===== src/rtl/rd_mux_sdram_pkg.sv =====
// Shared types for the SDRAM/GPIO read-side mux.
// FSM encoding and counter sizing helper.
package rd_mux_sdram_pkg;

    typedef enum logic [2:0] {
        IDLE,
        GPIO_REQ,
        GPIO_CAP,
        SDRAM_WAIT,
        RESP
    } state_t;

    // Counter never needs to reach TIMEOUT_CYCLES itself, only TIMEOUT_CYCLES-1.
    function automatic int unsigned cnt_width(input int unsigned cycles);
        return (cycles <= 2) ? 1 : $clog2(cycles);
    endfunction

endpackage


===== src/rtl/rd_mux_sdram_timeout_cnt.sv =====
// SDRAM wait-cycle counter for the read-side mux.
// Flags expiry on the last allowed wait cycle.
module rd_timeout_cnt
    import rd_mux_sdram_pkg::*;
#(
    parameter int unsigned TIMEOUT_CYCLES = 256
) (
    input  logic clk,
    input  logic rst,
    input  logic clr,
    input  logic en,
    output logic expired
);

    localparam int unsigned CW = cnt_width(TIMEOUT_CYCLES);
    localparam logic [CW-1:0] LAST = CW'(TIMEOUT_CYCLES - 1);

    logic [CW-1:0] count;

    // Saturates at LAST; the FSM always leaves the wait state there anyway.
    always_ff @(posedge clk) begin
        if (rst || clr) begin
            count <= '0;
        end else if (en && (count != LAST)) begin
            count <= count + 1'b1;
        end
    end

    assign expired = (count == LAST);

endmodule


===== src/rtl/rd_mux_sdram.sv =====
// Read-side mux: routes one CPU read to GPIO (address MSB=1) or SDRAM,
// returns data with a one-cycle rd_valid pulse and stalls the CPU meanwhile.
module rd_mux_sdram
    import rd_mux_sdram_pkg::*;
#(
    parameter int unsigned DATA_WIDTH     = 32,
    parameter int unsigned ADDR_WIDTH     = 32,
    parameter int unsigned TIMEOUT_CYCLES = 256
) (
    input  logic                  clk,
    input  logic                  rst,
    input  logic                  rd_en,
    input  logic [ADDR_WIDTH-1:0] rd_address,
    output logic [DATA_WIDTH-1:0] rd_data,
    output logic                  rd_valid,
    output logic                  rd_err,
    output logic                  stall,
    output logic                  rd_en_sdram,
    output logic [ADDR_WIDTH-1:0] rd_address_sdram,
    input  logic                  rd_valid_sdram,
    input  logic [DATA_WIDTH-1:0] rd_data_sdram,
    output logic                  rd_en_gpio,
    output logic [ADDR_WIDTH-1:0] rd_address_gpio,
    input  logic [DATA_WIDTH-1:0] rd_data_gpio
);

    state_t state;
    state_t state_nxt;

    logic [DATA_WIDTH-1:0] data_nxt;
    logic                  valid_nxt;
    logic                  err_nxt;
    logic                  en_sdram_nxt;
    logic [ADDR_WIDTH-1:0] addr_sdram_nxt;
    logic                  en_gpio_nxt;
    logic [ADDR_WIDTH-1:0] addr_gpio_nxt;
    logic                  cnt_clr;
    logic                  cnt_en;
    logic                  expired;

    rd_timeout_cnt #(
        .TIMEOUT_CYCLES(TIMEOUT_CYCLES)
    ) u_timeout (
        .clk    (clk),
        .rst    (rst),
        .clr    (cnt_clr),
        .en     (cnt_en),
        .expired(expired)
    );

    always_comb begin
        state_nxt      = state;
        data_nxt       = rd_data;
        valid_nxt      = 1'b0;
        err_nxt        = rd_err;
        en_sdram_nxt   = rd_en_sdram;
        addr_sdram_nxt = rd_address_sdram;
        en_gpio_nxt    = 1'b0;
        addr_gpio_nxt  = rd_address_gpio;
        cnt_clr        = 1'b0;
        cnt_en         = 1'b0;

        unique case (state)
            IDLE: begin
                if (rd_en) begin
                    if (rd_address[ADDR_WIDTH-1]) begin
                        addr_gpio_nxt = rd_address;
                        en_gpio_nxt   = 1'b1;
                        state_nxt     = GPIO_REQ;
                    end else begin
                        addr_sdram_nxt = rd_address;
                        en_sdram_nxt   = 1'b1;
                        state_nxt      = SDRAM_WAIT;
                    end
                end
            end
            GPIO_REQ: begin
                state_nxt = GPIO_CAP;
            end
            GPIO_CAP: begin
                data_nxt  = rd_data_gpio;
                err_nxt   = 1'b0;
                valid_nxt = 1'b1;
                state_nxt = RESP;
            end
            SDRAM_WAIT: begin
                cnt_en = 1'b1;
                // Data arriving on the last allowed cycle still beats the timeout.
                if (rd_valid_sdram) begin
                    data_nxt     = rd_data_sdram;
                    err_nxt      = 1'b0;
                    en_sdram_nxt = 1'b0;
                    valid_nxt    = 1'b1;
                    state_nxt    = RESP;
                end else if (expired) begin
                    data_nxt     = '0;
                    err_nxt      = 1'b1;
                    en_sdram_nxt = 1'b0;
                    valid_nxt    = 1'b1;
                    state_nxt    = RESP;
                end
            end
            RESP: begin
                cnt_clr   = 1'b1;
                state_nxt = IDLE;
            end
            default: begin
                state_nxt = IDLE;
            end
        endcase
    end

    always_ff @(posedge clk) begin
        if (rst) begin
            state            <= IDLE;
            rd_data          <= '0;
            rd_valid         <= 1'b0;
            rd_err           <= 1'b0;
            rd_en_sdram      <= 1'b0;
            rd_address_sdram <= '0;
            rd_en_gpio       <= 1'b0;
            rd_address_gpio  <= '0;
        end else begin
            state            <= state_nxt;
            rd_data          <= data_nxt;
            rd_valid         <= valid_nxt;
            rd_err           <= err_nxt;
            rd_en_sdram      <= en_sdram_nxt;
            rd_address_sdram <= addr_sdram_nxt;
            rd_en_gpio       <= en_gpio_nxt;
            rd_address_gpio  <= addr_gpio_nxt;
        end
    end

    assign stall = ((state != IDLE) && (state != RESP))
                 || ((state == IDLE) && rd_en);

endmodule


===== config.mk =====
export PLATFORM = ihp-sg13g2
export DESIGN_NAME = rd_mux_sdram
export DESIGN_NICKNAME = d
export VERILOG_FILES = /design/src/rtl/rd_mux_sdram_pkg.sv /design/src/rtl/rd_mux_sdram_timeout_cnt.sv /design/src/rtl/rd_mux_sdram.sv
export SDC_FILE = /design/constraint.sdc
export NUM_CORES = 1
export LEC_CHECK = 0
export BUFFER_PORTS_ARGS = -buffer_cell sg13g2_buf_2
export CAP_MARGIN = 10
export CORE_UTILIZATION = 46
export DETAILED_ROUTE_END_ITERATION = 7
export GPL_TIMING_DRIVEN = 0
export PLACE_DENSITY = 0.78
export SYNTH_ARGS = -nofsm -noshare
export SYNTH_HDL_FRONTEND = slang
export SYNTH_SLANG_ARGS = --single-unit

===== constraint.sdc =====
create_clock -name clk -period 1.15 [get_ports clk]
set_clock_uncertainty 0.15 [all_clocks]
set_input_delay 0.115 -clock clk [delete_from_list [all_inputs] [get_ports clk]]
set_output_delay 0.115 -clock clk [all_outputs]
set_load 0.02 [all_outputs]

==> results.toml, run 1 <==
[status]
status = "complete, but fails checks"
violations = "max-fanout violations, negative setup slack"

[min_path]
min-delay-start = "rst"
hold_depth = 3
hold_path.class = "input port to register"
holdPathEnd = "u_timeout.count[7]"

[routing]
dr.pass1.iters = 5
drc = 0
wirelength_mm = 34.2
wl_metal2_mm = 17.9
wire_per_inst_um = 33.4
metal4_length_mm = 3.19
drt-initial-drc-count = 555
drt-vias-per-instance = 5.96
vias = 6100
dr_wl_metal3_mm = 13.1
ant_nets = 0

[sta]
fin_crit_sh_pct = 129
rsz0062_at_grt = "true"
post-route-min-period_ns = 1.48
setup_violations = 111
worst_pin_slew_ns = 0.257
max_freq_mhz = 675
finalSetupTns_ns = -23.44
final-max-slew-violation-count = 0
fin_hold_ws_ns = 0.00717
finalHoldViolCount = 0
fin_ws_ns = -0.332
fanout_violations = 1
max-slew-margin-rel_pct = 89.8

[cts]
clock-sinks = 110
cts_tree = "built"
clockRootBuffer = "buf_8"
clk_pin_slew_ns = 0.03
clock_path_buffers = 2
h-tree-depth = 4
cts_buffers = 17
clk_latency_ns = 0.30

[critical_path]
rr_worst_depth = 9
critPathLaunchType = "register"
path_max_fanout = 8
r2r-start = "u_timeout.count[2]"
crit_start = "u_timeout.count[2]"
worstPathRequired_ns = 1.13
rrSetupSlack_ns = -0.33
end_kind = "register"
r2r_end = "rd_data[2]"
arrival_ns = 1.47
critPathKind = "register to register"

[job]
cap_viol_max_count = 0

[die]
taps = 0
core_area_mm2 = 0.0197
dieArea_mm2 = 0.0312
chipWidth_um = 177
boundaryPins = 201
start_util_pct = 46.8
die_h_um = 177
rows = 37

[yosys]
synth_comb_area_leader = "compound AO/OA/AOI/OAI gates"
ys_seq_area_share_pct = 58.4
postSynthAreaPerCell_um2 = 17.8
yosysWarnings = 1
syn_area_mm2 = 0.00923
muxShareOfSynthArea_pct = 0.590
synth_cell_types = 30
ys_seq_elements = 110
synth_xor_area_share_pct = 0.314
synth-compound-area-share_pct = 17.6
netlist_instances = 519
yosys.area_share.simple_pct = 14.4

[global_routing]
grt_usage_pct = 13.8
grt_pass1_wl_mm = 47.1
antenna_found_initial = 0
grt_pass1_vias = 5906
grt-ovfl-total = 0
grt_max_degree = 17

[placed_design]
dpl.cell_count = 862
gp_congestion = 0.555
place_hpwl_mm = 19.7
port_buffers = 198
post_dp_cell_area_mm2 = 0.0121
post-place-ws_ns = -0.439

[power]
finalPower_mw = 10.7
power_density_mw_per_mm2 = 636
p_leak_nw = 381
peakVddDrop_mv = 19.7

[final_layout]
final_cell_mix = "220 x buf_2, 110 x tiehi, 102 x dfrbpq_1"
area_delta_synth_final_pct = 82.0
final_util_pct = 85.2
drive_gt1_share_pct = 45.2
final_cell_count_no_fill = 1024
final_cell_area_mm2 = 0.0168
mostFrequentLayoutCell = "buf_2"
nNetsFinal = 1124
antenna_cells = 0
==> power by group <==
part           total [mW]  internal, mW  switching [mW]
sequential           5.59          5.48           0.109
combinational        1.88         0.990           0.885
clock                3.22          2.09            1.13
==> area by class of cell <==
class / count / area (um^2)
Sequential cell: 110 / 5400
Timing Repair Buffer: 384 / 5130
Multi-Input combinational cell: 314 / 3710
Fill cell: 592 / 2930
Tie cell: 111 / 806
Buffer: 46 / 778
Clock buffer: 17 / 749
Inverter: 40 / 218
Clock inverter: 2 / 10.9
==> worst max path at each step <==
| stage | end | slack [ns] |
|---|---|---|
| 4_1_cts | rd_data[18] | -0.27 |
| 3_3_place_gp | rd_address_sdram[20] | -0.20 |
| 6_report | rd_data[2] | -0.33 |
| 2_1_floorplan | rd_data[0] | -0.09 |
| 5_1_grt | rd_data[30] | -0.44 |
| 3_5_place_dp | rd_data[18] | -0.44 |
==> cells in the mapped netlist <==
| cell | n | share of area (%) |
|---|---|---|
| nand2b_2 | 1 | 0.16 |
| o21ai_1 | 3 | 0.29 |
| nand3_1 | 3 | 0.29 |
| nor2_1 | 14 | 1.1 |
| nand2b_1 | 2 | 0.20 |
| a21o_1 | 1 | 0.14 |
| nand3b_1 | 1 | 0.14 |
| nand4_1 | 3 | 0.35 |
| mux2_1 | 3 | 0.59 |
| and2_1 | 5 | 0.49 |
| nand2_1 | 128 | 10 |
| buf_8 | 2 | 0.51 |
| buf_16 | 3 | 1.5 |
| xnor2_1 | 2 | 0.31 |
| a221oi_1 | 66 | 10 |
| tiehi | 1 | 0.079 |
| inv_1 | 40 | 2.4 |
| dfrbpq_1 | 110 | 58 |
| nor2b_1 | 3 | 0.29 |
| nor3_1 | 4 | 0.39 |
| and3_1 | 2 | 0.28 |
| buf_4 | 1 | 0.16 |
| buf_2 | 19 | 1.9 |
| buf_1 | 28 | 2.2 |
| a21oi_1 | 68 | 6.7 |
| and4_1 | 2 | 0.31 |
| nor3_2 | 1 | 0.18 |
| nor4_1 | 1 | 0.12 |
| tielo | 1 | 0.079 |
| a21oi_2 | 1 | 0.16 |
==> registers in the layout (all words and copies together) (netlist names), 3 cells and up <==
signal / flops
state: 3
rd_data: 32
rd_address_gpio: 32
rd_address_sdram: 31
u_timeout.count: 8
==> cells by family (layout without fill, tap and decap cells) <==
group | Yosys count | after routing
AO/OA/AOI/OAI | 139 | 139
XOR/XNOR | 2 | 2
buffers and inverters | 93 | 489
flip-flops | 110 | 110
multiplexers | 3 | 3
other | 2 | 111
AND/OR/NAND/NOR | 170 | 170
==> per-layer routing <==
layer	vias up	global-route usage, %
Metal5	-	0
Metal4	2	1.37
Metal3	398	18.4
Metal2	2906	37.7
Metal1	2794	-
==> worst max-delay path, stage by stage (launching register included) <==
cell      delay [ns]
dfrbpq_2        0.20
nand4_1         0.16
buf_4           0.12
o21ai_1         0.09
buf_2           0.11
nand2b_2        0.05
buf_8           0.10
buf_16          0.08
buf_16          0.07
a221oi_1        0.19
==> what timing repair did <==
| item | 4_1_cts | 5_1_grt |
|---|---|---|
| hold buffers | 98 | 0 |
| endpoints found under the hold margin | 98 | 0 |
| setup buffers | 38 | 17 |
| endpoints found under the setup margin | 106 | 111 |
| resized for setup | 224 | 99 |
| pin swaps | 62 | 48 |
No activity file was read; power rests on OpenSTA's default activity.
==> inputs of run 2 (changes only) <==
--- a/config.mk
+++ b/config.mk
@@ -5,10 +5,10 @@
 export SDC_FILE = /design/constraint.sdc
 export NUM_CORES = 1
 export LEC_CHECK = 0
-export BUFFER_PORTS_ARGS = -buffer_cell sg13g2_buf_2
 export CAP_MARGIN = 10
-export CORE_UTILIZATION = 46
+export CORE_UTILIZATION = 56
 export DETAILED_ROUTE_END_ITERATION = 7
+export DONT_BUFFER_PORTS = 1
 export GPL_TIMING_DRIVEN = 0
 export PLACE_DENSITY = 0.78
 export SYNTH_ARGS = -nofsm -noshare
==> results.toml, run 2 (synthesized netlist as in run 1, its figures left out) <==
[cts]
cts_tree = "built"
h-tree-depth = 4
cts_buffers = 17
clk_pin_slew_ns = 0.04
clock_path_buffers = 2
clk_latency_ns = 0.34
clock-sinks = 110
clockRootBuffer = "buf_4"

[final_layout]
multi_input_area_mm2 = 0.00382
antenna_cells = 0
area_delta_synth_final_pct = 63.9
reg_top3 = "rd_address_gpio (32), rd_data (32), rd_address_sdram (31)"
final_cell_mix = "110 x tiehi, 106 x nand2_2, 104 x dfrbpq_1"
fillerInstances = 258
final_util_pct = 95.0
nNetsFinal = 942
seqCellArea_mm2 = 0.00540
drive_gt1_share_pct = 36.0
mostFrequentLayoutCell = "tiehi"

[critical_path]
critPathLaunchType = "register"
end_kind = "register"
critPathKind = "register to register"
path_max_fanout = 8
rrSetupSlack_ns = -0.33
timing.critical_path.to = "rd_data[24]"
worstPathRequired_ns = 1.18
r2r-start = "u_timeout.count[6]"
arrival_ns = 1.50
crit_start = "u_timeout.count[6]"
r2r_end = "rd_data[24]"
rr_worst_depth = 8

[power]
power_density_mw_per_mm2 = 621
peakVddDrop_mv = 8.50
p_leak_nw = 244

[sta]
post-route-min-period_ns = 1.48
finalHoldViolCount = 0
worst_pin_slew_ns = 0.265
max-slew-margin-rel_pct = 89.4
fin_hold_ws_ns = 0.0428
max_freq_mhz = 678
fin_ws_ns = -0.326
setup_violations = 111
fanout_violations = 1
rsz0062_at_grt = "true"
fin_crit_sh_pct = 128
final-max-slew-violation-count = 0

[die]
boundaryPins = 201
chipWidth_um = 163
start_util_pct = 58.0
dieArea_mm2 = 0.0267
core_area_mm2 = 0.0159
rows = 33
die_h_um = 163
taps = 0

[global_routing]
grt_max_degree = 17
grt_pass1_wl_mm = 43.1
antenna_found_initial = 0
grt_usage_pct = 14.9
grt_pass1_vias = 5278
grt-ovfl-total = 0

[routing]
metal4_length_mm = 5.41
drt-initial-drc-count = 660
drc = 0
wire_per_inst_um = 42.8
dr_wl_metal3_mm = 13.3
ant_nets = 0
wl_metal2_mm = 17.3
vias = 6011
dr.pass1.iters = 5
wirelength_mm = 36.0
drt-vias-per-instance = 7.14

[placed_design]
port_buffers = 0
place_hpwl_mm = 17.7
gp_congestion = 0.553

[job]
cap_viol_max_count = 0

[min_path]
min-delay-start = "rd_address[31]"
hold_path.class = "input port to register"

[status]
violations = "max-fanout violations, negative setup slack"
status = "complete, but fails checks"
-- run 2: per-layer routing --
metal   share of wire [%]  global-route usage (%)  up-vias
Metal5              0.036                       0        -
Metal4                 15                    2.35        4
Metal3                 37                    19.2      640
Metal2                 48                    40.9     2942
Metal1                  -                       -     2425
-- run 2: worst min path at each step --
| stage | to | slack, ns | cells past startpoint |
|---|---|---|---|
| CTS | rd_en_gpio | 0.01 | 6 |
| global placement | rd_address_gpio[6] | 0.07 | 2 |
| floorplan | rd_address_gpio[0] | 0.07 | 2 |
| global route | rd_en_gpio | 0.03 | 6 |
| detailed placement | rd_address_sdram[21] | 0.07 | 2 |
| finish | rd_en_gpio | 0.04 | 6 |
-- run 2: cell type report --
cell class	instances	area share, %
Clock inverter	2	0.0720
Buffer	44	5.40
Clock buffer	17	2.59
Tie cell	111	5.32
Sequential cell	110	35.7
Multi-Input combinational cell	314	25.2
Timing Repair Buffer	204	24.3
Inverter	40	1.44
-- run 2: timing repair --
| action | 4_1_cts | 5_1_grt |
|---|---|---|
| resized for setup | 239 | 133 |
| setup endpoints to repair | 107 | 111 |
| cloned | 0 | 0 |
| setup buffers | 44 | 34 |
| pin swaps | 79 | 45 |
| hold endpoints to repair | 99 | 0 |
| hold buffers | 100 | 0 |
-- run 2: stage by stage --
step | TNS (ns) | cell area [um^2] | setup slack [ns] | cells | power, mW
final | -26.64 | 15100 | -0.326 | 842 | 9.40
after global routing | -33.19 | 15100 | -0.409 | 842 | 9.61
after CTS | -19.77 | 14300 | -0.297 | 824 | 8.97
after detailed placement | -27.77 | 10300 | -0.414 | 665 | 6.37
after global placement | -12.12 | 10000 | -0.180 | 628 | 6.29
after floorplan | -2.77 | 10000 | -0.0937 | 628 | 6.15
-- run 2: critical path, cell delays in order, from the launching register on --
cell      delay [ns]
dfrbpq_1        0.25
nand4_1         0.17
o21ai_1         0.13
buf_2           0.11
nand2b_2        0.06
buf_8           0.10
buf_16          0.08
buf_16          0.07
a221oi_1        0.19
-- run 2: report_power, final --
| group | total [mW] | internal, mW | switching (mW) |
|---|---|---|---|
| Sequential | 5.75 | 5.47 | 0.276 |
| Clock | 2.07 | 1.06 | 1.01 |
| Combinational | 1.59 | 0.864 | 0.722 |
| Total | 9.40 | 7.40 | 2.01 |
==> inputs of run 3 (changes only) <==
--- a/config.mk
+++ b/config.mk
@@ -11,6 +11,8 @@
 export DONT_BUFFER_PORTS = 1
 export GPL_TIMING_DRIVEN = 0
 export PLACE_DENSITY = 0.78
+export RECOVER_POWER = 50
 export SYNTH_ARGS = -nofsm -noshare
 export SYNTH_HDL_FRONTEND = slang
+export SYNTH_HIERARCHICAL = 1
 export SYNTH_SLANG_ARGS = --single-unit
==> results.toml, run 3 <==
[status]
status = "complete, but fails checks"
violations = "max-fanout violations, negative setup slack"

[global_routing]
antenna_found_initial = 0
grt_pass1_vias = 5613
grt_pass1_wl_mm = 47.3
grt_usage_pct = 15.4
grt-ovfl-total = 0
grt_max_degree = 17

[final_layout]
reg_top3 = "rd_address_gpio (32), rd_data (32), rd_address_sdram (31)"
final_cell_mix = "110 x tiehi, 104 x dfrbpq_1, 99 x dlygate4sd3_1"
final_cell_count_no_fill = 890
fillerInstances = 269
area_delta_synth_final_pct = 62.6
seqCellArea_mm2 = 0.00540
final_util_pct = 93.0
drive_gt1_share_pct = 31.6
multi_input_area_mm2 = 0.00429
nNetsFinal = 978
antenna_cells = 0
final_cell_area_mm2 = 0.0156
mostFrequentLayoutCell = "tiehi"

[cts]
clk_latency_ns = 0.35
clock_path_buffers = 2
clock-sinks = 110
clk_pin_slew_ns = 0.04
clockRootBuffer = "buf_4"
cts_tree = "built"
h-tree-depth = 4
cts_buffers = 17

[critical_path]
max_stage_delay_ns = 0.21
arrival_ns = 1.74
critPathKind = "register to register"
critical_path_buf_inv_count = 4
worstPathRequired_ns = 1.19
critPathLaunchType = "register"
cp_cell_sequence = "and4_1, nand3_1, buf_1, nor2_2, o21ai_1, or2_1, buf_8, buf_16, buf_16, o21ai_1"
end_kind = "register"
crit_family = "simple AND/OR/NAND/NOR gates"
path_max_fanout = 8
cp_slowest_cell = "dfrbpq_2"

[yosys]
postSynthAreaPerCell_um2 = 17.5
synth_cell_types = 30
synth_area_leaders = "dfrbpq_1 56%, nand2_1 7.3%, a21oi_1 7.0%"
yosysWarnings = 4
netlist_instances = 546
yosys-top-cells-count = "110 x dfrbpq_1, 96 x nand2_1, 74 x a21oi_1"
synth_top_area_share_pct = 56.3
ys_seq_elements = 110
syn_area_mm2 = 0.00957
yosysTopAreaCell = "dfrbpq_1"
yosysMostFrequentCell = "dfrbpq_1"
ys_seq_area_share_pct = 56.3
synth_top_flop_cell = "dfrbpq_1"

[sta]
rsz0062_at_grt = "true"
max_freq_mhz = 589
fanout_violations = 1
fin_hold_ws_ns = 0.00914
setup_violations = 111
post-route-min-period_ns = 1.70
final-max-slew-violation-count = 0
fin_ws_ns = -0.548
worst_pin_slew_ns = 0.344
finalSetupTns_ns = -32.74
max-slew-margin-rel_pct = 86.3
finalHoldViolCount = 0
fin_crit_sh_pct = 148

[placed_design]
post_dp_cell_area_mm2 = 0.0107
place_hpwl_mm = 17.1
port_buffers = 0
dpl.cell_count = 692
gp_congestion = 0.591

[routing]
vias = 6327
dr.pass1.iters = 5
drt-initial-drc-count = 806
wire_per_inst_um = 42.6
ant_nets = 0
drc = 0
drt-vias-per-instance = 7.11
wirelength_mm = 37.9

[power]
power_density_mw_per_mm2 = 622
p_sw_mw = 2.11
clockPowerShare_pct = 23.6
seq_power_share_pct = 59.1
intPower_mw = 7.56
p_leak_nw = 282
switching_share_pct = 21.8
comb_power_share_pct = 17.3
peakVddDrop_mv = 11.4

[die]
chipWidth_um = 166
taps = 0
rows = 34
core_area_mm2 = 0.0167
boundaryPins = 201
die_h_um = 166
dieArea_mm2 = 0.0275
start_util_pct = 57.2

[job]
cap_viol_max_count = 0

[min_path]
hold_path.class = "input port to register"
==> run 3: changes by cell type after synthesis, moves of 5 or more <==
| cell | before | now |
|---|---|---|
| buf_1 | 28 | 19 |
| nand2_1 | 128 | 96 |
| nor2_1 | 14 | 8 |
| nand2b_1 | 2 | 33 |
| nand3b_1 | 1 | 31 |
| o21ai_1 | 3 | 67 |
| a21oi_1 | 68 | 74 |
| or2_1 | 0 | 5 |
| a21o_1 | 1 | 31 |
| a221oi_1 | 66 | 2 |
| inv_1 | 40 | 5 |
==> run 3: logic make-up after synthesis <==
family | share of synthesized area (%)
buf+inv | 6.39
other cells | 0.228
flops | 56.3
simple gates | 19.1
compound gates | 17.9
==> run 3: tightest hold or removal path: stages <==
cell	delay, ns
nand3_1	0.04
buf_4	0.12
buf_8	0.09
buf_8	0.07
a21oi_2	0.04
==> run 3: final timing paths <==
| check | startpoint | end | slack, ns | depth (start not counted) |
|---|---|---|---|---|
| setup / recovery | u_timeout/count[5] | rd_data[13] | -0.55 | 10 |
| hold / removal | rd_address[31] | rd_address_gpio[31] | 0.009 | 5 |
| setup reg to reg | u_timeout/count[5] | rd_data[13] | -0.55 | 10 |
| hold reg to reg | state[1] | state[1] | 0.20 | 1 |
==> run 3: metrics by stage <==
step                setup slack [ns]  total power, mW
floorplan                     -0.211             6.20
global placement              -0.336             6.35
detailed placement            -0.575             6.42
CTS                           -0.323             9.17
global route                  -0.617             9.87
finish                        -0.548             9.68
==> run 3: routing by layer <==
metal / wire length [um] / share of wire, % / vias to the layer above / global-route usage (%)
Metal1: - / - / 2518 / -
Metal2: 18000 / 48 / 3131 / 43.3
Metal3: 14000 / 37 / 661 / 19.3
Metal4: 5690 / 15 / 17 / 2.41
Metal5: 123 / 0.32 / - / 0
==> run 3: repair_timing <==
item	4_1_cts	5_1_grt
pin swaps	48	53
resized for setup	192	144
setup buffers	63	27
hold buffers	98	1
hold endpoints to repair	105	4
setup endpoints to repair	106	111
==> run 3: power groups by stage <==
stage	clock network, mW	logic (mW)	registers [mW]
floorplan	0	0.502	5.70
global placement	0	0.596	5.75
detailed placement	0	0.655	5.76
CTS	2.15	1.31	5.70
global route	2.40	1.74	5.73
finish	2.28	1.68	5.72
==> run 3: area by class of cell <==
| class | instances | area share [%] |
|---|---|---|
| Buffer | 43 | 5.68 |
| Multi-Input combinational cell | 379 | 27.6 |
| Timing Repair Buffer | 211 | 23.4 |
| Tie cell | 111 | 5.18 |
| Clock buffer | 29 | 3.08 |
| Sequential cell | 110 | 34.7 |
| Inverter | 5 | 0.222 |
| Clock inverter | 2 | 0.0700 |
